This design was run with a modified .lib file in place of the original IHP SG13G2 PDK's. Gate delays, capacitances and power were changed (see the excerpt below), so these are not the results of the original IHP SG13G2. The PDK's .lef, .gds and wire RC files are unchanged.

<file path="config.mk">
export PLATFORM = ihp-sg13g2
export DESIGN_NAME = dsp_mac_pipe_flat
export DESIGN_NICKNAME = d
export VERILOG_FILES = /design/src/rtl/dsp_mac_pkg.sv /design/src/rtl/dsp_mac_pipe_if.sv /design/src/rtl/dsp_mac_preadd.sv /design/src/rtl/dsp_mac_pipe.sv /design/src/flat_wrapper.sv
export SDC_FILE = /design/constraint.sdc
export NUM_CORES = 2
export LEC_CHECK = 0
export BUFFER_PORTS_ARGS = -buffer_cell sg13g2_buf_2
export CORE_MARGIN = 22
export CORE_UTILIZATION = 40
export DETAILED_ROUTE_END_ITERATION = 16
export GPL_TIMING_DRIVEN = 0
export LIB_FILES = /design/modified/sg13g2_stdcell_typ_1p20V_25C.lib
export SYNTH_ARGS = -nofsm -noshare
export SYNTH_HDL_FRONTEND = slang
export SYNTH_SLANG_ARGS = --single-unit
</file>
<file path="constraint.sdc">
create_clock -name clk -period 13.2 [get_ports clk]
set_input_delay 0 -clock clk [delete_from_list [all_inputs] [get_ports clk]]
set_output_delay 0 -clock clk [all_outputs]
set_load 0.01 [all_outputs]
</file>
<file path="src/rtl/dsp_mac_pkg.sv">
// rtl/dsp_mac_pkg.sv - opmode bit indices and width helper shared by the MAC pipeline
package dsp_mac_pkg;

   localparam int OP_PRE_SUB  = 0;
   localparam int OP_PRE_BYP  = 1;
   localparam int OP_POST_SUB = 2;
   localparam int OP_ACC      = 3;

   function automatic int max_w(input int x, input int y);
      return (x > y) ? x : y;
   endfunction

endpackage

</file>
<file path="src/rtl/dsp_mac_pipe_if.sv">
// rtl/dsp_mac_pipe_if.sv - sample/result bus of the MAC pipeline
interface dsp_mac_pipe_if #(
   parameter int A_W = 18,
   parameter int B_W = 18,
   parameter int D_W = 18,
   parameter int C_W = 48,
   parameter int P_W = 48
);
   logic           in_valid;
   logic [A_W-1:0] a;
   logic [B_W-1:0] b;
   logic [D_W-1:0] d;
   logic [C_W-1:0] c;
   logic [3:0]     opmode;
   logic           out_valid;
   logic [P_W-1:0] p;

   modport master (
      output in_valid, a, b, d, c, opmode,
      input  out_valid, p
   );

   modport slave (
      input  in_valid, a, b, d, c, opmode,
      output out_valid, p
   );
endinterface

</file>
<file path="src/rtl/dsp_mac_preadd.sv">
// rtl/dsp_mac_preadd.sv - stage-2 pre-adder (d+b, d-b or b bypass), wraps modulo 2^PRE_W
module dsp_mac_preadd #(
   parameter int B_W   = 18,
   parameter int D_W   = 18,
   parameter int PRE_W = 19
) (
   input  logic             clk,
   input  logic             rst_n,
   input  logic             ce,
   input  logic [B_W-1:0]   b_i,
   input  logic [D_W-1:0]   d_i,
   input  logic             pre_sub_i,
   input  logic             pre_byp_i,
   output logic [PRE_W-1:0] pre_o
);

   logic [PRE_W-1:0] pre_d;
   logic [PRE_W-1:0] pre_q;

   always_comb begin
      pre_d = PRE_W'(d_i) + PRE_W'(b_i);
      if (pre_byp_i) begin
         pre_d = PRE_W'(b_i);
      end else if (pre_sub_i) begin
         pre_d = PRE_W'(d_i) - PRE_W'(b_i);
      end
   end

   always_ff @(posedge clk) begin
      if (!rst_n) begin
         pre_q <= '0;
      end else if (ce) begin
         pre_q <= pre_d;
      end
   end

   assign pre_o = pre_q;

endmodule

</file>
<file path="src/rtl/dsp_mac_pipe.sv">
// rtl/dsp_mac_pipe.sv - 4-stage pre-add/multiply/post-add MAC; DSP_MAC_SATURATE_EN clamps stage 4
module dsp_mac_pipe
   import dsp_mac_pkg::*;
#(
   parameter int A_W = 18,
   parameter int B_W = 18,
   parameter int D_W = 18,
   parameter int C_W = 48,
   parameter int P_W = 48
) (
   input  logic           clk,
   input  logic           rst_n,
   input  logic           ce,
   dsp_mac_pipe_if.slave  bus
);

   localparam int PRE_W = max_w(B_W, D_W) + 1;
   localparam int M_W   = PRE_W + A_W;
   localparam int R_W   = max_w(P_W, M_W) + 1;

   // stage 1: input registers
   logic           v1_q;
   logic [A_W-1:0] a1_q;
   logic [B_W-1:0] b1_q;
   logic [D_W-1:0] d1_q;
   logic [C_W-1:0] c1_q;
   logic [3:0]     op1_q;

   always_ff @(posedge clk) begin
      if (!rst_n) begin
         v1_q  <= 1'b0;
         a1_q  <= '0;
         b1_q  <= '0;
         d1_q  <= '0;
         c1_q  <= '0;
         op1_q <= '0;
      end else if (ce) begin
         v1_q  <= bus.in_valid;
         a1_q  <= bus.a;
         b1_q  <= bus.b;
         d1_q  <= bus.d;
         c1_q  <= bus.c;
         op1_q <= bus.opmode;
      end
   end

   // stage 2: pre-adder plus the operands that ride alongside it
   logic [PRE_W-1:0] pre2;
   logic             v2_q;
   logic [A_W-1:0]   a2_q;
   logic [C_W-1:0]   c2_q;
   logic             psub2_q;
   logic             acc2_q;

   dsp_mac_preadd #(
      .B_W   (B_W),
      .D_W   (D_W),
      .PRE_W (PRE_W)
   ) u_preadd (
      .clk       (clk),
      .rst_n     (rst_n),
      .ce        (ce),
      .b_i       (b1_q),
      .d_i       (d1_q),
      .pre_sub_i (op1_q[OP_PRE_SUB]),
      .pre_byp_i (op1_q[OP_PRE_BYP]),
      .pre_o     (pre2)
   );

   always_ff @(posedge clk) begin
      if (!rst_n) begin
         v2_q    <= 1'b0;
         a2_q    <= '0;
         c2_q    <= '0;
         psub2_q <= 1'b0;
         acc2_q  <= 1'b0;
      end else if (ce) begin
         v2_q    <= v1_q;
         a2_q    <= a1_q;
         c2_q    <= c1_q;
         psub2_q <= op1_q[OP_POST_SUB];
         acc2_q  <= op1_q[OP_ACC];
      end
   end

   // stage 3: full-width product
   logic [M_W-1:0] m_d;
   logic [M_W-1:0] m3_q;
   logic           v3_q;
   logic [C_W-1:0] c3_q;
   logic           psub3_q;
   logic           acc3_q;

   assign m_d = M_W'(pre2) * M_W'(a2_q);

   always_ff @(posedge clk) begin
      if (!rst_n) begin
         m3_q    <= '0;
         v3_q    <= 1'b0;
         c3_q    <= '0;
         psub3_q <= 1'b0;
         acc3_q  <= 1'b0;
      end else if (ce) begin
         m3_q    <= m_d;
         v3_q    <= v2_q;
         c3_q    <= c2_q;
         psub3_q <= psub2_q;
         acc3_q  <= acc2_q;
      end
   end

   // stage 4: post-adder; p_q is the only feedback point, so accumulate chains need no forwarding
   logic [P_W-1:0] p_q;
   logic [P_W-1:0] p_d;
   logic           ov_q;
   logic [R_W-1:0] z;
   logic [R_W-1:0] m_ext;

   assign z     = acc3_q ? R_W'(p_q) : R_W'(c3_q);
   assign m_ext = R_W'(m3_q);

`ifdef DSP_MAC_SATURATE_EN
   logic [R_W-1:0] sum;
   logic           under;

   assign sum   = z + m_ext;
   assign under = z < m_ext;

   always_comb begin
      p_d = p_q;
      if (v3_q) begin
         if (psub3_q) begin
            p_d = under ? '0 : P_W'(z - m_ext);
         end else begin
            p_d = (|sum[R_W-1:P_W]) ? '1 : sum[P_W-1:0];
         end
      end
   end
`else
   always_comb begin
      p_d = p_q;
      if (v3_q) begin
         p_d = psub3_q ? P_W'(z - m_ext) : P_W'(z + m_ext);
      end
   end
`endif

   always_ff @(posedge clk) begin
      if (!rst_n) begin
         p_q  <= '0;
         ov_q <= 1'b0;
      end else if (ce) begin
         p_q  <= p_d;
         ov_q <= v3_q;
      end
   end

   assign bus.p         = p_q;
   assign bus.out_valid = ov_q;

endmodule
</file>
<file path="src/flat_wrapper.sv">
// flat-port wrapper written by rule: the top's interface ports become plain ports
module dsp_mac_pipe_flat import dsp_mac_pkg::*;
#(
   parameter int A_W = 18,
   parameter int B_W = 18,
   parameter int D_W = 18,
   parameter int C_W = 48,
   parameter int P_W = 48
)
  (clk, rst_n, ce, bus_in_valid, bus_a, bus_b, bus_d, bus_c, bus_opmode, bus_out_valid, bus_p);
  dsp_mac_pipe_if #(.A_W(A_W), .B_W(B_W), .D_W(D_W), .C_W(C_W), .P_W(P_W)) bus_i ();
  input  logic clk;
  input  logic rst_n;
  input  logic ce;
  input wire logic [$bits(bus_i.in_valid)-1:0] bus_in_valid;
  input wire logic [$bits(bus_i.a)-1:0] bus_a;
  input wire logic [$bits(bus_i.b)-1:0] bus_b;
  input wire logic [$bits(bus_i.d)-1:0] bus_d;
  input wire logic [$bits(bus_i.c)-1:0] bus_c;
  input wire logic [$bits(bus_i.opmode)-1:0] bus_opmode;
  output wire logic [$bits(bus_i.out_valid)-1:0] bus_out_valid;
  output wire logic [$bits(bus_i.p)-1:0] bus_p;
  assign bus_i.in_valid = bus_in_valid;
  assign bus_i.a = bus_a;
  assign bus_i.b = bus_b;
  assign bus_i.d = bus_d;
  assign bus_i.c = bus_c;
  assign bus_i.opmode = bus_opmode;
  assign bus_out_valid = bus_i.out_valid;
  assign bus_p = bus_i.p;
  dsp_mac_pipe #(.A_W(A_W), .B_W(B_W), .D_W(D_W), .C_W(C_W), .P_W(P_W)) u_core (.clk(clk), .rst_n(rst_n), .ce(ce), .bus(bus_i));
endmodule
</file>
<file path="ihp-sg13g2_excerpts/config.mk">
# Some lines of ihp-sg13g2/config.mk
# The design's config.mk overrides what is set with ?=.
export DONT_USE_CELLS += \
sg13g2_lgcp_1 \
sg13g2_sighold \
sg13g2_slgcp_1 \
sg13g2_dfrbp_2
export IO_PLACER_V ?= Metal2
export IO_PLACER_H ?= Metal3
export MIN_ROUTING_LAYER    ?= Metal2
export MAX_ROUTING_LAYER    ?= Metal5
</file>
<file path="ihp-sg13g2_excerpts/tech.lef">
# Some lines of ihp-sg13g2/lef/sg13g2_tech.lef
LAYER Metal1
  TYPE ROUTING ;
  DIRECTION HORIZONTAL ;
  PITCH 0.42 ;
  WIDTH 0.16 ;
END Metal1
LAYER Metal2
  TYPE ROUTING ;
  DIRECTION VERTICAL ;
  PITCH 0.48 ;
  WIDTH 0.20 ;
END Metal2
LAYER Metal3
  TYPE ROUTING ;
  DIRECTION HORIZONTAL ;
  PITCH 0.42 ;
  WIDTH 0.20 ;
END Metal3
LAYER Metal4
  TYPE ROUTING ;
  DIRECTION VERTICAL ;
  PITCH 0.48 ;
  WIDTH 0.20 ;
END Metal4
LAYER Metal5
  TYPE ROUTING ;
  DIRECTION HORIZONTAL ;
  PITCH 0.42 ;
  WIDTH 0.20 ;
END Metal5
# Some lines of ihp-sg13g2/lef/sg13g2_stdcell.lef
SITE CoreSite
  CLASS CORE ;
  SIZE 0.48 BY 3.78 ;
END CoreSite
</file>
<file path="ihp-sg13g2_excerpts/setRC.tcl">
# Some lines of ihp-sg13g2/setRC.tcl
# Resistance in kohm and capacitance in pF, per um of wire. Final timing uses extracted values instead.
set_layer_rc -layer Metal2 -resistance 2.53519E-03 -capacitance 1.69121E-04
set_layer_rc -layer Metal3 -resistance 1.54329E-03 -capacitance 1.82832E-04
set_layer_rc -layer Metal4 -resistance 6.31424E-04 -capacitance 1.66454E-04
set_layer_rc -layer Metal5 -resistance 6.84051E-04 -capacitance 8.57431E-05
set_wire_rc -signal -resistance 2.07259E-03 -capacitance 1.73072E-04
set_wire_rc -clock -resistance 2.48603E-03 -capacitance 1.44812E-04
</file>
<file path="ihp-sg13g2_excerpts/modified/cells.lib">
/* modified .lib (not the original values) */
/* An excerpt, not the whole library; the values are the modified ones that the flow read. Cells:
   for some kinds of gate, the type with the most total area after synthesis. It also covers part of
   the worst setup path after synthesis. Some of that path's arcs have their delay table, with only
   the index points near the path's slews and loads. Of an arc's conditions, only those that set its
   delay on the path are kept. Further tables are examples, with their first few index points only.
   Other cells, attributes and tables are omitted. */
/* /design/modified/sg13g2_stdcell_typ_1p20V_25C.lib (modified) */
library (sg13g2_stdcell_typ_1p20V_25C) {
  delay_model : table_lookup;
  capacitive_load_unit (1,pf);
  leakage_power_unit : "1pW";
  time_unit : "1ns";
  voltage_unit : "1V";
  nom_voltage : 1.2;
  power_lut_template (POWER_7x7ds1) {
    variable_1 : input_transition_time;
    variable_2 : total_output_net_capacitance;
  }
  lu_table_template (TIMING_DELAY_7x7ds1) {
    variable_1 : input_net_transition;
    variable_2 : total_output_net_capacitance;
  }
  power_lut_template (passive_POWER_7x1ds1) {
    variable_1 : input_transition_time;
  }
  cell (sg13g2_a21oi_1) {
    area : 9.072;
    cell_leakage_power : 124.78;
    pin (Y) {
      direction : "output";
      function : "!((A1*A2)+B1)";
    }
    pin (A1) {
      direction : "input";
      capacitance : 0.00364684;
      rise_capacitance : 0.00361296;
      fall_capacitance : 0.00368072;
    }
    pin (A2) {
      direction : "input";
      capacitance : 0.00368988;
      rise_capacitance : 0.00374594;
      fall_capacitance : 0.00363382;
    }
    pin (B1) {
      direction : "input";
      capacitance : 0.00348273;
      rise_capacitance : 0.00356805;
      fall_capacitance : 0.00339743;
    }
  }
  cell (sg13g2_a21oi_2) {
    area : 14.5152;
    pin (Y) {
      direction : "output";
      function : "!((A1*A2)+B1)";
      timing () {
        related_pin : "A2";
        timing_sense : negative_unate;
        timing_type : combinational;
        cell_fall (TIMING_DELAY_7x7ds1) {
          index_1 ("0.0186, 0.0966, 0.174");
          index_2 ("0.001, 0.0468");
          values ( \
            "0.0378743, 0.12827", \
            "0.0638915, 0.16304", \
            "0.080572, 0.193049" \
          );
        }
      }
    }
    pin (A1) {
      direction : "input";
      capacitance : 0.00703378;
      rise_capacitance : 0.00696731;
      fall_capacitance : 0.00710023;
    }
    pin (A2) {
      direction : "input";
      capacitance : 0.00735714;
      rise_capacitance : 0.00746735;
      fall_capacitance : 0.00724693;
    }
    pin (B1) {
      direction : "input";
      capacitance : 0.00682453;
      rise_capacitance : 0.0069958;
      fall_capacitance : 0.00665326;
    }
  }
  cell (sg13g2_and2_1) {
    area : 9.072;
    cell_leakage_power : 125.225;
    pin (X) {
      direction : "output";
      function : "(A*B)";
      timing () {
        related_pin : "A";
        timing_sense : positive_unate;
        timing_type : combinational;
        cell_rise (TIMING_DELAY_7x7ds1) {
          index_1 ("0.0186, 0.0966");
          index_2 ("0.001, 0.0234, 0.039");
          values ( \
            "0.0822089, 0.167502, 0.221693", \
            "0.122124, 0.208624, 0.262721" \
          );
        }
      }
    }
    pin (A) {
      direction : "input";
      capacitance : 0.00231373;
      rise_capacitance : 0.00231538;
      fall_capacitance : 0.00231207;
    }
    pin (B) {
      direction : "input";
      capacitance : 0.00230787;
      rise_capacitance : 0.00235644;
      fall_capacitance : 0.00225929;
    }
  }
  cell (sg13g2_buf_1) {
    area : 7.2576;
    cell_leakage_power : 151.134;
    pin (X) {
      direction : "output";
      function : "A";
    }
    pin (A) {
      direction : "input";
      capacitance : 0.00248973;
      rise_capacitance : 0.002522;
      fall_capacitance : 0.00245746;
    }
  }
  cell (sg13g2_buf_2) {
    area : 9.072;
    pin (X) {
      direction : "output";
      function : "A";
      timing () {
        related_pin : "A";
        timing_sense : positive_unate;
        timing_type : combinational;
        cell_rise (TIMING_DELAY_7x7ds1) {
          index_1 ("0.0186, 0.0966, 0.174, 0.3294");
          index_2 ("0.001, 0.0468");
          values ( \
            "0.0857845, 0.193089", \
            "0.143068, 0.252026", \
            "0.180131, 0.291356", \
            "0.233772, 0.351467" \
          );
        }
      }
    }
    pin (A) {
      direction : "input";
      capacitance : 0.00288119;
      rise_capacitance : 0.0029293;
      fall_capacitance : 0.00283307;
    }
  }
  cell (sg13g2_dfrbpq_1) {
    area : 48.9888;
    cell_leakage_power : 954.665;
    pin (Q) {
      direction : "output";
      function : "IQ";
      timing () {
        related_pin : "CLK";
        timing_sense : non_unate;
        timing_type : rising_edge;
        cell_rise (TIMING_DELAY_7x7ds1) {
          index_1 ("0.0186, 0.0966");
          index_2 ("0.001, 0.0234, 0.039");
          values ( \
            "0.178196, 0.252574, 0.301954", \
            "0.221027, 0.29606, 0.345573" \
          );
        }
      }
    }
    pin (CLK) {
      direction : "input";
      capacitance : 0.00373907;
      rise_capacitance : 0.00400862;
      fall_capacitance : 0.00342459;
      internal_power () {
        rise_power (passive_POWER_7x1ds1) {
          index_1 ("0.0186, 0.0966");
          values ( \
            "0.0079537, 0.00767556" \
          );
        }
      }
    }
    pin (D) {
      direction : "input";
      capacitance : 0.00191649;
      rise_capacitance : 0.00190287;
      fall_capacitance : 0.00193012;
    }
    pin (RESET_B) {
      direction : "input";
      capacitance : 0.00686699;
      rise_capacitance : 0.0068804;
      fall_capacitance : 0.00685581;
    }
    ff (IQ,IQN) {
      clear : "RESET_B'";
      clocked_on : "CLK";
      next_state : "D";
    }
  }
  cell (sg13g2_inv_1) {
    area : 5.4432;
    cell_leakage_power : 85.6844;
    pin (Y) {
      direction : "output";
      function : "!(A)";
      timing () {
        related_pin : "A";
        timing_sense : negative_unate;
        timing_type : combinational;
        cell_rise (TIMING_DELAY_7x7ds1) {
          index_1 ("0.0186, 0.0966, 0.174");
          index_2 ("0.001, 0.0234");
          values ( \
            "0.0189195, 0.0781051", \
            "0.0366467, 0.117189", \
            "0.0455026, 0.148148" \
          );
        }
      }
    }
    pin (A) {
      direction : "input";
      capacitance : 0.00321154;
      rise_capacitance : 0.0032695;
      fall_capacitance : 0.0031536;
    }
  }
  cell (sg13g2_mux2_1) {
    area : 18.144;
    cell_leakage_power : 275.9;
    pin (X) {
      direction : "output";
      function : "(!S*A0)+(S*A1)";
      timing () {
        related_pin : "A0";
        timing_sense : positive_unate;
        timing_type : combinational;
        cell_rise (TIMING_DELAY_7x7ds1) {
          index_1 ("0.0186, 0.0966, 0.174");
          index_2 ("0.001, 0.0234, 0.039");
          values ( \
            "0.0886492, 0.167891, 0.2177", \
            "0.128499, 0.208114, 0.258031", \
            "0.155616, 0.236233, 0.286311" \
          );
        }
      }
    }
    pin (A0) {
      direction : "input";
      capacitance : 0.00269713;
      rise_capacitance : 0.00273832;
      fall_capacitance : 0.00265594;
    }
    pin (A1) {
      direction : "input";
      capacitance : 0.00279807;
      rise_capacitance : 0.00283909;
      fall_capacitance : 0.00275705;
    }
    pin (S) {
      direction : "input";
      capacitance : 0.0048988;
      rise_capacitance : 0.00494369;
      fall_capacitance : 0.00485391;
    }
  }
  cell (sg13g2_nand2_1) {
    area : 7.2576;
    cell_leakage_power : 80.4331;
    pin (Y) {
      direction : "output";
      function : "!(A*B)";
      internal_power () {
        related_pin : "B";
        rise_power (POWER_7x7ds1) {
          index_1 ("0.0186, 0.0966");
          index_2 ("0.001, 0.0234, 0.039");
          values ( \
            "0.00164961, 0.00177438, 0.00175351", \
            "0.0015206, 0.00165926, 0.00166365" \
          );
        }
      }
    }
    pin (A) {
      direction : "input";
      capacitance : 0.00343426;
      rise_capacitance : 0.00348389;
      fall_capacitance : 0.00338462;
    }
    pin (B) {
      direction : "input";
      capacitance : 0.00354396;
      rise_capacitance : 0.00368428;
      fall_capacitance : 0.00340364;
    }
  }
  cell (sg13g2_nand3_1) {
    area : 9.072;
    pin (Y) {
      direction : "output";
      function : "!(A*B*C)";
      timing () {
        related_pin : "A";
        timing_sense : negative_unate;
        timing_type : combinational;
        cell_fall (TIMING_DELAY_7x7ds1) {
          index_1 ("0.0186, 0.0966");
          index_2 ("0.001, 0.0234");
          values ( \
            "0.0531548, 0.218094", \
            "0.0839989, 0.262668" \
          );
        }
      }
    }
    pin (A) {
      direction : "input";
      capacitance : 0.00342693;
      rise_capacitance : 0.00346973;
      fall_capacitance : 0.00338412;
    }
    pin (B) {
      direction : "input";
      capacitance : 0.00358129;
      rise_capacitance : 0.00370674;
      fall_capacitance : 0.00345584;
    }
    pin (C) {
      direction : "input";
      capacitance : 0.00354521;
      rise_capacitance : 0.0036893;
      fall_capacitance : 0.00340113;
    }
  }
  cell (sg13g2_nor2_1) {
    area : 7.2576;
    cell_leakage_power : 77.1189;
    pin (Y) {
      direction : "output";
      function : "!(A+B)";
      timing () {
        related_pin : "A";
        timing_sense : negative_unate;
        timing_type : combinational;
        cell_rise (TIMING_DELAY_7x7ds1) {
          index_1 ("0.0186, 0.0966");
          index_2 ("0.001, 0.0234");
          values ( \
            "0.0541128, 0.223063", \
            "0.0846377, 0.263212" \
          );
        }
      }
    }
    pin (A) {
      direction : "input";
      capacitance : 0.00389207;
      rise_capacitance : 0.00385559;
      fall_capacitance : 0.00392855;
    }
    pin (B) {
      direction : "input";
      capacitance : 0.0037364;
      rise_capacitance : 0.00383075;
      fall_capacitance : 0.00364204;
    }
  }
  cell (sg13g2_o21ai_1) {
    area : 9.072;
    cell_leakage_power : 153.234;
    pin (Y) {
      direction : "output";
      function : "!((A1+A2)*B1)";
      timing () {
        related_pin : "A2";
        timing_sense : negative_unate;
        timing_type : combinational;
        cell_rise (TIMING_DELAY_7x7ds1) {
          index_1 ("0.0186, 0.0966");
          index_2 ("0.001, 0.0234");
          values ( \
            "0.0871409, 0.322382", \
            "0.130967, 0.375468" \
          );
        }
      }
    }
    pin (A1) {
      direction : "input";
      capacitance : 0.00323669;
      rise_capacitance : 0.00332561;
      fall_capacitance : 0.00314776;
    }
    pin (A2) {
      direction : "input";
      capacitance : 0.00320698;
      rise_capacitance : 0.00338644;
      fall_capacitance : 0.00302751;
    }
    pin (B1) {
      direction : "input";
      capacitance : 0.00308124;
      rise_capacitance : 0.00316764;
      fall_capacitance : 0.00299485;
    }
  }
  cell (sg13g2_or2_1) {
    area : 9.072;
    cell_leakage_power : 109.15;
    pin (X) {
      direction : "output";
      function : "(A+B)";
      timing () {
        related_pin : "A";
        timing_sense : positive_unate;
        timing_type : combinational;
        cell_rise (TIMING_DELAY_7x7ds1) {
          index_1 ("0.0186, 0.0966, 0.174");
          index_2 ("0.001, 0.0234");
          values ( \
            "0.071022, 0.15415", \
            "0.117848, 0.201635", \
            "0.148046, 0.232929" \
          );
        }
      }
    }
    pin (A) {
      direction : "input";
      capacitance : 0.00234531;
      rise_capacitance : 0.00233634;
      fall_capacitance : 0.00235428;
    }
    pin (B) {
      direction : "input";
      capacitance : 0.00218226;
      rise_capacitance : 0.00223151;
      fall_capacitance : 0.00213301;
    }
  }
  cell (sg13g2_tiehi) {
    area : 7.2576;
    cell_leakage_power : 63.8727;
    pin (L_HI) {
      direction : "output";
      function : "1";
    }
  }
  cell (sg13g2_xnor2_1) {
    area : 14.5152;
    cell_leakage_power : 249.302;
    pin (Y) {
      direction : "output";
      function : "!(A^B)";
      timing () {
        related_pin : "A";
        timing_sense : positive_unate;
        timing_type : combinational;
        when : "B";
        cell_rise (TIMING_DELAY_7x7ds1) {
          index_1 ("0.0966, 0.174");
          index_2 ("0.001, 0.0234");
          values ( \
            "0.16106, 0.267953", \
            "0.193913, 0.302527" \
          );
        }
      }
      internal_power () {
        related_pin : "B";
        rise_power (POWER_7x7ds1) {
          index_1 ("0.0186, 0.0966");
          index_2 ("0.001, 0.0234, 0.039");
          values ( \
            "0.00485234, 0.00483218, 0.00472209", \
            "0.00464666, 0.00474282, 0.00471945" \
          );
        }
      }
    }
    pin (A) {
      direction : "input";
      capacitance : 0.00556557;
      rise_capacitance : 0.00559843;
      fall_capacitance : 0.00553271;
    }
    pin (B) {
      direction : "input";
      capacitance : 0.00503743;
      rise_capacitance : 0.00505851;
      fall_capacitance : 0.00501634;
    }
  }
}
</file>
# results with the modified .lib
# Yosys cells after proc, flatten, opt, wreduce, memory -nomap -nowiden
# Cells that the tools add are included.
[word_totals] word_cells=29 register_bits=332 output_inout_bits=49 in_bits=110
[classes] mul=1 mux=4 n_reduce_logical=1 add_sub_neg=4
[op_table] op="two-way mux 48 bit" n=2
[op_table] op="adder 48 x 37 -> 48 bit" n=1
[op_table] op="subtractor 48 x 37 -> 48 bit" n=1
[op_table] op="two-way mux 19 bit" n=2
[op_table] op="multiplier 19 x 18 -> 37 bit" n=1
[op_table] op="adder 18 x 18 -> 19 bit" n=1
[op_table] op="subtractor 18 x 18 -> 19 bit" n=1
[op_table] op="AND reduction 2 bit" n=1

# Depth between registers and ports, before layout
[depth] word_depth=3 ltp_mapped=36 mapped_depth_nobuf=25

# Modules after synthesis
# A second synthesis with hierarchy kept.
[unflattened] hier_cells=5165 hier_area_um2=63717.2
[modules_own_cells] mod="dsp_mac_pipe" area_each_um2=58555.6 cells_each=4728 seq_area_each_um2=15333.5 n_inst=1
[modules_own_cells] mod="dsp_mac_preadd" area_each_um2=5161.6 cells_each=437 seq_area_each_um2=930.8 n_inst=1

# Worst setup path before layout
# OpenSTA, ideal clock, no wires.
[synth_timing] path_kind="reg-to-reg" from="reg u_core.a2_q[9]" to="reg u_core.m3_q[35]" n_path_buf=7 path_slack_ps=7627 setup_time_ps=149 t_arrival_ps=5423 t_required_ps=13051 synth_period_minus_slack_ps=5573 path_stages_with_launch=29 cell_sequence="dfrbpq_1 buf_8 buf_4 buf_4 buf_2 a22oi_1 o21ai_1 xnor2_1 xnor2_1 xor2_1 xnor2_1 xor2_1 xnor2_1 xnor2_1 xnor2_1 xnor2_1 xnor2_1 buf_2 nand3_1 a21o_1 buf_1 o21ai_1 buf_4 a21oi_2 o21ai_1 a221oi_1 o21ai_1 xnor2_1 o21ai_1"
[synth_via] elab_chain_len=1
[synth_rtl] item="start: declaration" line_no="dsp_mac_pipe.sv:50" text="logic [A_W-1:0] a2_q;"
[synth_rtl] item="start signal: assignment" line_no="dsp_mac_pipe.sv:79" text="a2_q <= a1_q;"
[synth_rtl] item="multiplier 19 x 18 -> 37 bit" line_no="dsp_mac_pipe.sv:94" text="assign m_d = M_W'(pre2) * M_W'(a2_q);"
[synth_rtl] item="end signal: assignment" line_no="dsp_mac_pipe.sv:104" text="m3_q <= m_d;"
[synth_rtl] item="end: declaration" line_no="dsp_mac_pipe.sv:88" text="logic [M_W-1:0] m3_q;"
# Every way passes these cells.
# A chain may end at the register's enable or synchronous reset.

# Worst setup path in the final report
[layout_timing] from="reg u_core.a2_q[12]" to="reg u_core.m3_q[34]"
# The elaborated chain is that of the path after synthesis.

# Cells and area after synthesis, for the excerpt's cell types
[synth_cells_by_type] cell_type="dfrbpq_1" n=332 total_area_um2=16264.3
[synth_cells_by_type] cell_type="xnor2_1" n=589 total_area_um2=8549.5
[synth_cells_by_type] cell_type="nand2_1" n=1105 total_area_um2=8019.6
[synth_cells_by_type] cell_type="a21oi_1" n=519 total_area_um2=4708.4
[synth_cells_by_type] cell_type="o21ai_1" n=413 total_area_um2=3746.7
[synth_cells_by_type] cell_type="buf_1" n=387 total_area_um2=2808.7
[synth_cells_by_type] cell_type="nor2_1" n=374 total_area_um2=2714.3
[synth_cells_by_type] cell_type="mux2_1" n=63 total_area_um2=1143.1
[synth_cells_by_type] cell_type="and2_1" n=123 total_area_um2=1115.9
[synth_cells_by_type] cell_type="or2_1" n=116 total_area_um2=1052.4
[synth_cells_by_type] cell_type="nand3_1" n=85 total_area_um2=771.1
[synth_cells_by_type] cell_type="inv_1" n=122 total_area_um2=664.1
[synth_cells_by_type] cell_type="buf_2" n=67 total_area_um2=607.8
[synth_cells_by_type] cell_type="a21oi_2" n=2 total_area_um2=29.0
[synth_cells_by_type] cell_type="tiehi" n=1 total_area_um2=7.3
[synth_cells_by_type] cell_type="types not in the excerpt (21)" n=841 total_area_um2=10395.0
[synth_cells_by_type] cell_type="total" n=5139 total_area_um2=62597.1

# Cell delays on the worst setup path before layout
# OpenSTA, ideal clock, no wires.
[synth_launch] path_kind="reg-to-reg" launch_clock_arrival_ns=0.0000
[synth_arcs] cell_type="dfrbpq_1" arc="CLK -> Q" edges="rise -> rise" input_slew_ns=0.0000 fanout=1 load_cap_pF=0.0096 arc_delay_ns=0.1964 out_arrival_ns=0.1964
[synth_arcs] cell_type="buf_8" arc="A -> X" edges="rise -> rise" input_slew_ns=0.0571 fanout=8 load_cap_pF=0.0304 arc_delay_ns=0.1318 out_arrival_ns=0.3282
[synth_arcs] cell_type="buf_4" arc="A -> X" edges="rise -> rise" input_slew_ns=0.0462 fanout=10 load_cap_pF=0.0384 arc_delay_ns=0.1780 out_arrival_ns=0.5062
[synth_arcs] cell_type="buf_4" arc="A -> X" edges="rise -> rise" input_slew_ns=0.0848 fanout=10 load_cap_pF=0.0349 arc_delay_ns=0.2055 out_arrival_ns=0.7116
[synth_arcs] cell_type="buf_2" arc="A -> X" edges="rise -> rise" input_slew_ns=0.0816 fanout=10 load_cap_pF=0.0349 arc_delay_ns=0.2124 out_arrival_ns=0.9241
[synth_arcs] cell_type="a22oi_1" arc="A2 -> Y" edges="rise -> fall" input_slew_ns=0.1253 fanout=1 load_cap_pF=0.0030 arc_delay_ns=0.0891 out_arrival_ns=1.0132
[synth_arcs] cell_type="o21ai_1" arc="A2 -> Y" edges="fall -> rise" input_slew_ns=0.0610 fanout=3 load_cap_pF=0.0126 arc_delay_ns=0.2358 out_arrival_ns=1.2490
[synth_arcs] cell_type="xnor2_1" arc="B -> Y" edges="rise -> rise" input_slew_ns=0.2414 fanout=1 load_cap_pF=0.0051 arc_delay_ns=0.2286 out_arrival_ns=1.4776
[synth_arcs] cell_type="xnor2_1" arc="B -> Y" edges="rise -> rise" input_slew_ns=0.1659 fanout=3 load_cap_pF=0.0126 arc_delay_ns=0.2661 out_arrival_ns=1.7437
[synth_arcs] cell_type="xor2_1" arc="A -> X" edges="rise -> rise" input_slew_ns=0.2332 fanout=1 load_cap_pF=0.0051 arc_delay_ns=0.2659 out_arrival_ns=2.0096
[synth_arcs] cell_type="xnor2_1" arc="B -> Y" edges="rise -> rise" input_slew_ns=0.1384 fanout=2 load_cap_pF=0.0094 arc_delay_ns=0.2185 out_arrival_ns=2.2281
[synth_arcs] cell_type="xor2_1" arc="A -> X" edges="rise -> rise" input_slew_ns=0.1897 fanout=1 load_cap_pF=0.0051 arc_delay_ns=0.2500 out_arrival_ns=2.4781
[synth_arcs] cell_type="(+5 left out)"
[synth_arcs] cell_type="buf_2" arc="A -> X" edges="rise -> rise" input_slew_ns=0.1220 fanout=6 load_cap_pF=0.0231 arc_delay_ns=0.2081 out_arrival_ns=3.7944
[synth_arcs] cell_type="nand3_1" arc="A -> Y" edges="rise -> fall" input_slew_ns=0.0931 fanout=1 load_cap_pF=0.0033 arc_delay_ns=0.1012 out_arrival_ns=3.8957
[synth_arcs] cell_type="a21o_1" arc="A2 -> X" edges="fall -> fall" input_slew_ns=0.0787 fanout=1 load_cap_pF=0.0025 arc_delay_ns=0.1198 out_arrival_ns=4.0155
[synth_arcs] cell_type="buf_1" arc="A -> X" edges="fall -> fall" input_slew_ns=0.0246 fanout=4 load_cap_pF=0.0143 arc_delay_ns=0.1347 out_arrival_ns=4.1502
[synth_arcs] cell_type="o21ai_1" arc="B1 -> Y" edges="fall -> rise" input_slew_ns=0.0815 fanout=1 load_cap_pF=0.0042 arc_delay_ns=0.0878 out_arrival_ns=4.2380
[synth_arcs] cell_type="buf_4" arc="A -> X" edges="rise -> rise" input_slew_ns=0.1227 fanout=5 load_cap_pF=0.0243 arc_delay_ns=0.2173 out_arrival_ns=4.4553
[synth_arcs] cell_type="a21oi_2" arc="A2 -> Y" edges="rise -> fall" input_slew_ns=0.0692 fanout=1 load_cap_pF=0.0030 arc_delay_ns=0.0590 out_arrival_ns=4.5143
[synth_arcs] cell_type="o21ai_1" arc="A2 -> Y" edges="fall -> rise" input_slew_ns=0.0480 fanout=3 load_cap_pF=0.0128 arc_delay_ns=0.2291 out_arrival_ns=4.7434
[synth_arcs] cell_type="a221oi_1" arc="A1 -> Y" edges="rise -> fall" input_slew_ns=0.2538 fanout=3 load_cap_pF=0.0099 arc_delay_ns=0.1707 out_arrival_ns=4.9140
[synth_arcs] cell_type="o21ai_1" arc="A1 -> Y" edges="fall -> rise" input_slew_ns=0.1340 fanout=1 load_cap_pF=0.0056 arc_delay_ns=0.2059 out_arrival_ns=5.1200
[synth_arcs] cell_type="xnor2_1" arc="A -> Y" edges="rise -> rise" input_slew_ns=0.1551 fanout=1 load_cap_pF=0.0034 arc_delay_ns=0.1974 out_arrival_ns=5.3174
[synth_arcs] cell_type="o21ai_1" arc="A2 -> Y" edges="rise -> fall" input_slew_ns=0.1202 fanout=1 load_cap_pF=0.0019 arc_delay_ns=0.1059 out_arrival_ns=5.4232
[synth_capture] t_arrival_ns=5.4232 t_required_ns=13.0506 path_slack_ns=7.6274

# results with the modified .lib
==> flow_summary.ini <==
[global_routing]
grt_antenna_before_repair = 1
grt_pass1_vias = 35100
overflow = 0
grt_max_degree = 9
grt_pass1_wl_um = 258000
grt_util_all_layers_pct = 11.5

[floorplanning]
die_w_um = 440
nWellTaps = 0
core_area_mm2 = 0.155
start_util_pct = 40.3
io_pins = 159
chipHeight_um = 440
fp-row-count = 104
dieArea_mm2 = 0.193

[setup_path]
path_class = flop to flop
path_common_cell = xnor2_1
slowest_delay_ns = 0.45
cp.buffers_inverters = 9
critical_path.top_delay_family = XOR/XNOR gates
worstPathRequired_ns = 13.54
crit_arrival_ns = 8.99
cp-end-kind = flop
crit_path_top_delay_cell = buf_1
cp_max_fo = 8
startpoint_type = flop

[clock_tree]
clock_path_buffers = 3
clock_latency_ns = 0.50
htree_levels = 3
ctsResizeCount = 0
cts_buffers = 51
path_clk_slew_ns = 0.05
clock-sinks = 332
cts_tree = done
clock-root-buffer = buf_16

[synth]
synth_area_leaders = dfrbpq_1, xnor2_1, nand2_1
synth_seq_cells = 332
synth.distinct_cells = 36
synth_cells = 5139
ys_warn_count = 1
syn_area_per_cell_um2 = 12.2
netlist.area_leader.share_pct = 26.0
synth_top_area_cell = dfrbpq_1
synth_area_mm2 = 0.0626
ys_seq_area_share_pct = 26.0

[cells_and_area]
drive_gt1_share_pct = 5.87
regArea_mm2 = 0.0163
syn2layout_area_growth_pct = 16.0
diodes = 0
nNetsFinal = 6153
layout.cells.most_common_list = nand2_1, buf_1, xnor2_1
fin_area_mm2 = 0.0726
final_common_cell = nand2_1
n_fill_cell = 9696
multi_input_area_mm2 = 0.0411

[worst_hold_path]
min_path_type = primary input to flop

[sta]
finalWorstSetupSlack_ns = 4.55
fin_setup_tns_ns = 0
max_slew.worst_pin.slew_ns = 0.755
rsz0062_at_grt = no
drv_fanout = 0
period_minus_slack_ns = 8.65
fmax_mhz = 116
final-hold-violation-count = 0
fin_hold_ws_ns = 0.0992
fin_crit_sh_pct = 65.5
fin_worst_skew_ns = 0.0205
slew_headroom_pct = 69.9
slew_violations = 0
setup_violations = 0

[power_and_ir_drop]
leakage_nw = 6230
total_power_mw = 2.39
p_per_area_mw_per_mm2 = 32.9
peakVddDrop_mv = 3.43

[drt]
drt-vias-per-instance = 6.04
dr_total_vias = 36600
drt_iter0_drc = 2522
wirelength_um = 177000
wl_per_cell_um = 29.3
ant_nets = 0
drt_pass1_iterations = 5
drc = 0

[placed_design]
dp_hpwl_um = 148000
dp_worst_setup_slack_ns = 4.67
postPlaceCellArea_mm2 = 0.0683
gp_congestion = 0.526
portBuffers = 156

[outcome]
outcome = finished clean

[job]
maxCapViolations = 0
==> layout make-up <==
type	instances	area share, %
Inverter	122	0.914
Buffer	517	6.35
Clock inverter	1	0.0150
Timing Repair Buffer	520	6.92
Clock buffer	58	3.58
Tie cell	332	3.32
Multi-Input combinational cell	4167	56.5
Sequential cell	332	22.4
==> path summary, 6_finish.rpt <==
path / slack, ns / cells after the start / startpoint / end
max: 4.55 / 33 / u_core.a2_q[12] / u_core.m3_q[34]
min: 0.1 / 3 / rst_n / u_core.u_preadd.pre_o[11]
max reg2reg: 4.55 / 33 / u_core.a2_q[12] / u_core.m3_q[34]
min reg2reg: 0.35 / 2 / u_core.c1_q[31] / u_core.c2_q[31]
==> power by group <==
part,switching (mW),internal (mW),total (mW)
Combinational,0.374,0.154,0.528
Sequential,0.0134,1.01,1.02
Clock,0.377,0.458,0.840
==> Yosys cell counts, drive strengths merged <==
cell type	n
or4	6
and3	15
mux2	63
dfrbpq	332
xnor2	589
a22oi	87
a21oi	521
or3	16
nand3	85
xor2	184
nor3	82
o21ai	413
nor2	376
nor2b	75
inv	122
nand2	1105
buf	517
nor4	12
a221oi	42
a21o	91
nand2b	83
or2	116
tiehi	1
and4	7
and2	123
nand4	58
nand3b	18
==> flip-flops by register name, indices dropped and copies added, names as in the netlist, 18 cells and up <==
name and count:
u_core.bus.p 48, u_core.c1_q 48, u_core.c2_q 48, u_core.c3_q 48, u_core.m3_q 37, u_core.u_preadd.pre_o 19
u_core.a1_q 18, u_core.a2_q 18, u_core.b1_q 18, u_core.d1_q 18
==> metrics by stage <==
step | utilization, % | instances
floorplan | - | 5470
global placement | 42.7 | 5626
detailed placement | 43.9 | 5883
CTS | 46.7 | 6049
global route | 46.7 | 6049
finish | 46.7 | 6049
==> worst register-to-register path: cells and delay by family (launching register included) <==
kind / cells / stage delay, ns
XOR/XNOR: 11 / 3.36
AND/OR/NAND/NOR: 8 / 1.42
buffers and inverters: 9 / 2.78
AO/OA/AOI/OAI: 5 / 0.75
flip-flops: 1 / 0.22
==> layer usage <==
layer / track usage [%] / up-vias / wire length (µm)
Metal3: 18.9 / 1437 / 79500
Metal2: 26.8 / 16600 / 83700
Metal5: 0.0939 / - / 747
Metal4: 1.07 / 63 / 13100
Metal1: - / 18500 / -
==> cell families after synthesis <==
kind of cell,share of synthesized area (%)
simple gates,27.9
compound gates,17.9
xor+xnor,17.9
buf+inv,8.43
flops,26.0
mux,1.83
other cells,0.0116
==> timing repair <==
action | CTS | global route
setup buffers | 0 | 0
hold endpoints to repair | 107 | 0
hold buffers | 107 | 0
No activity file was read; power rests on OpenSTA's default activity.
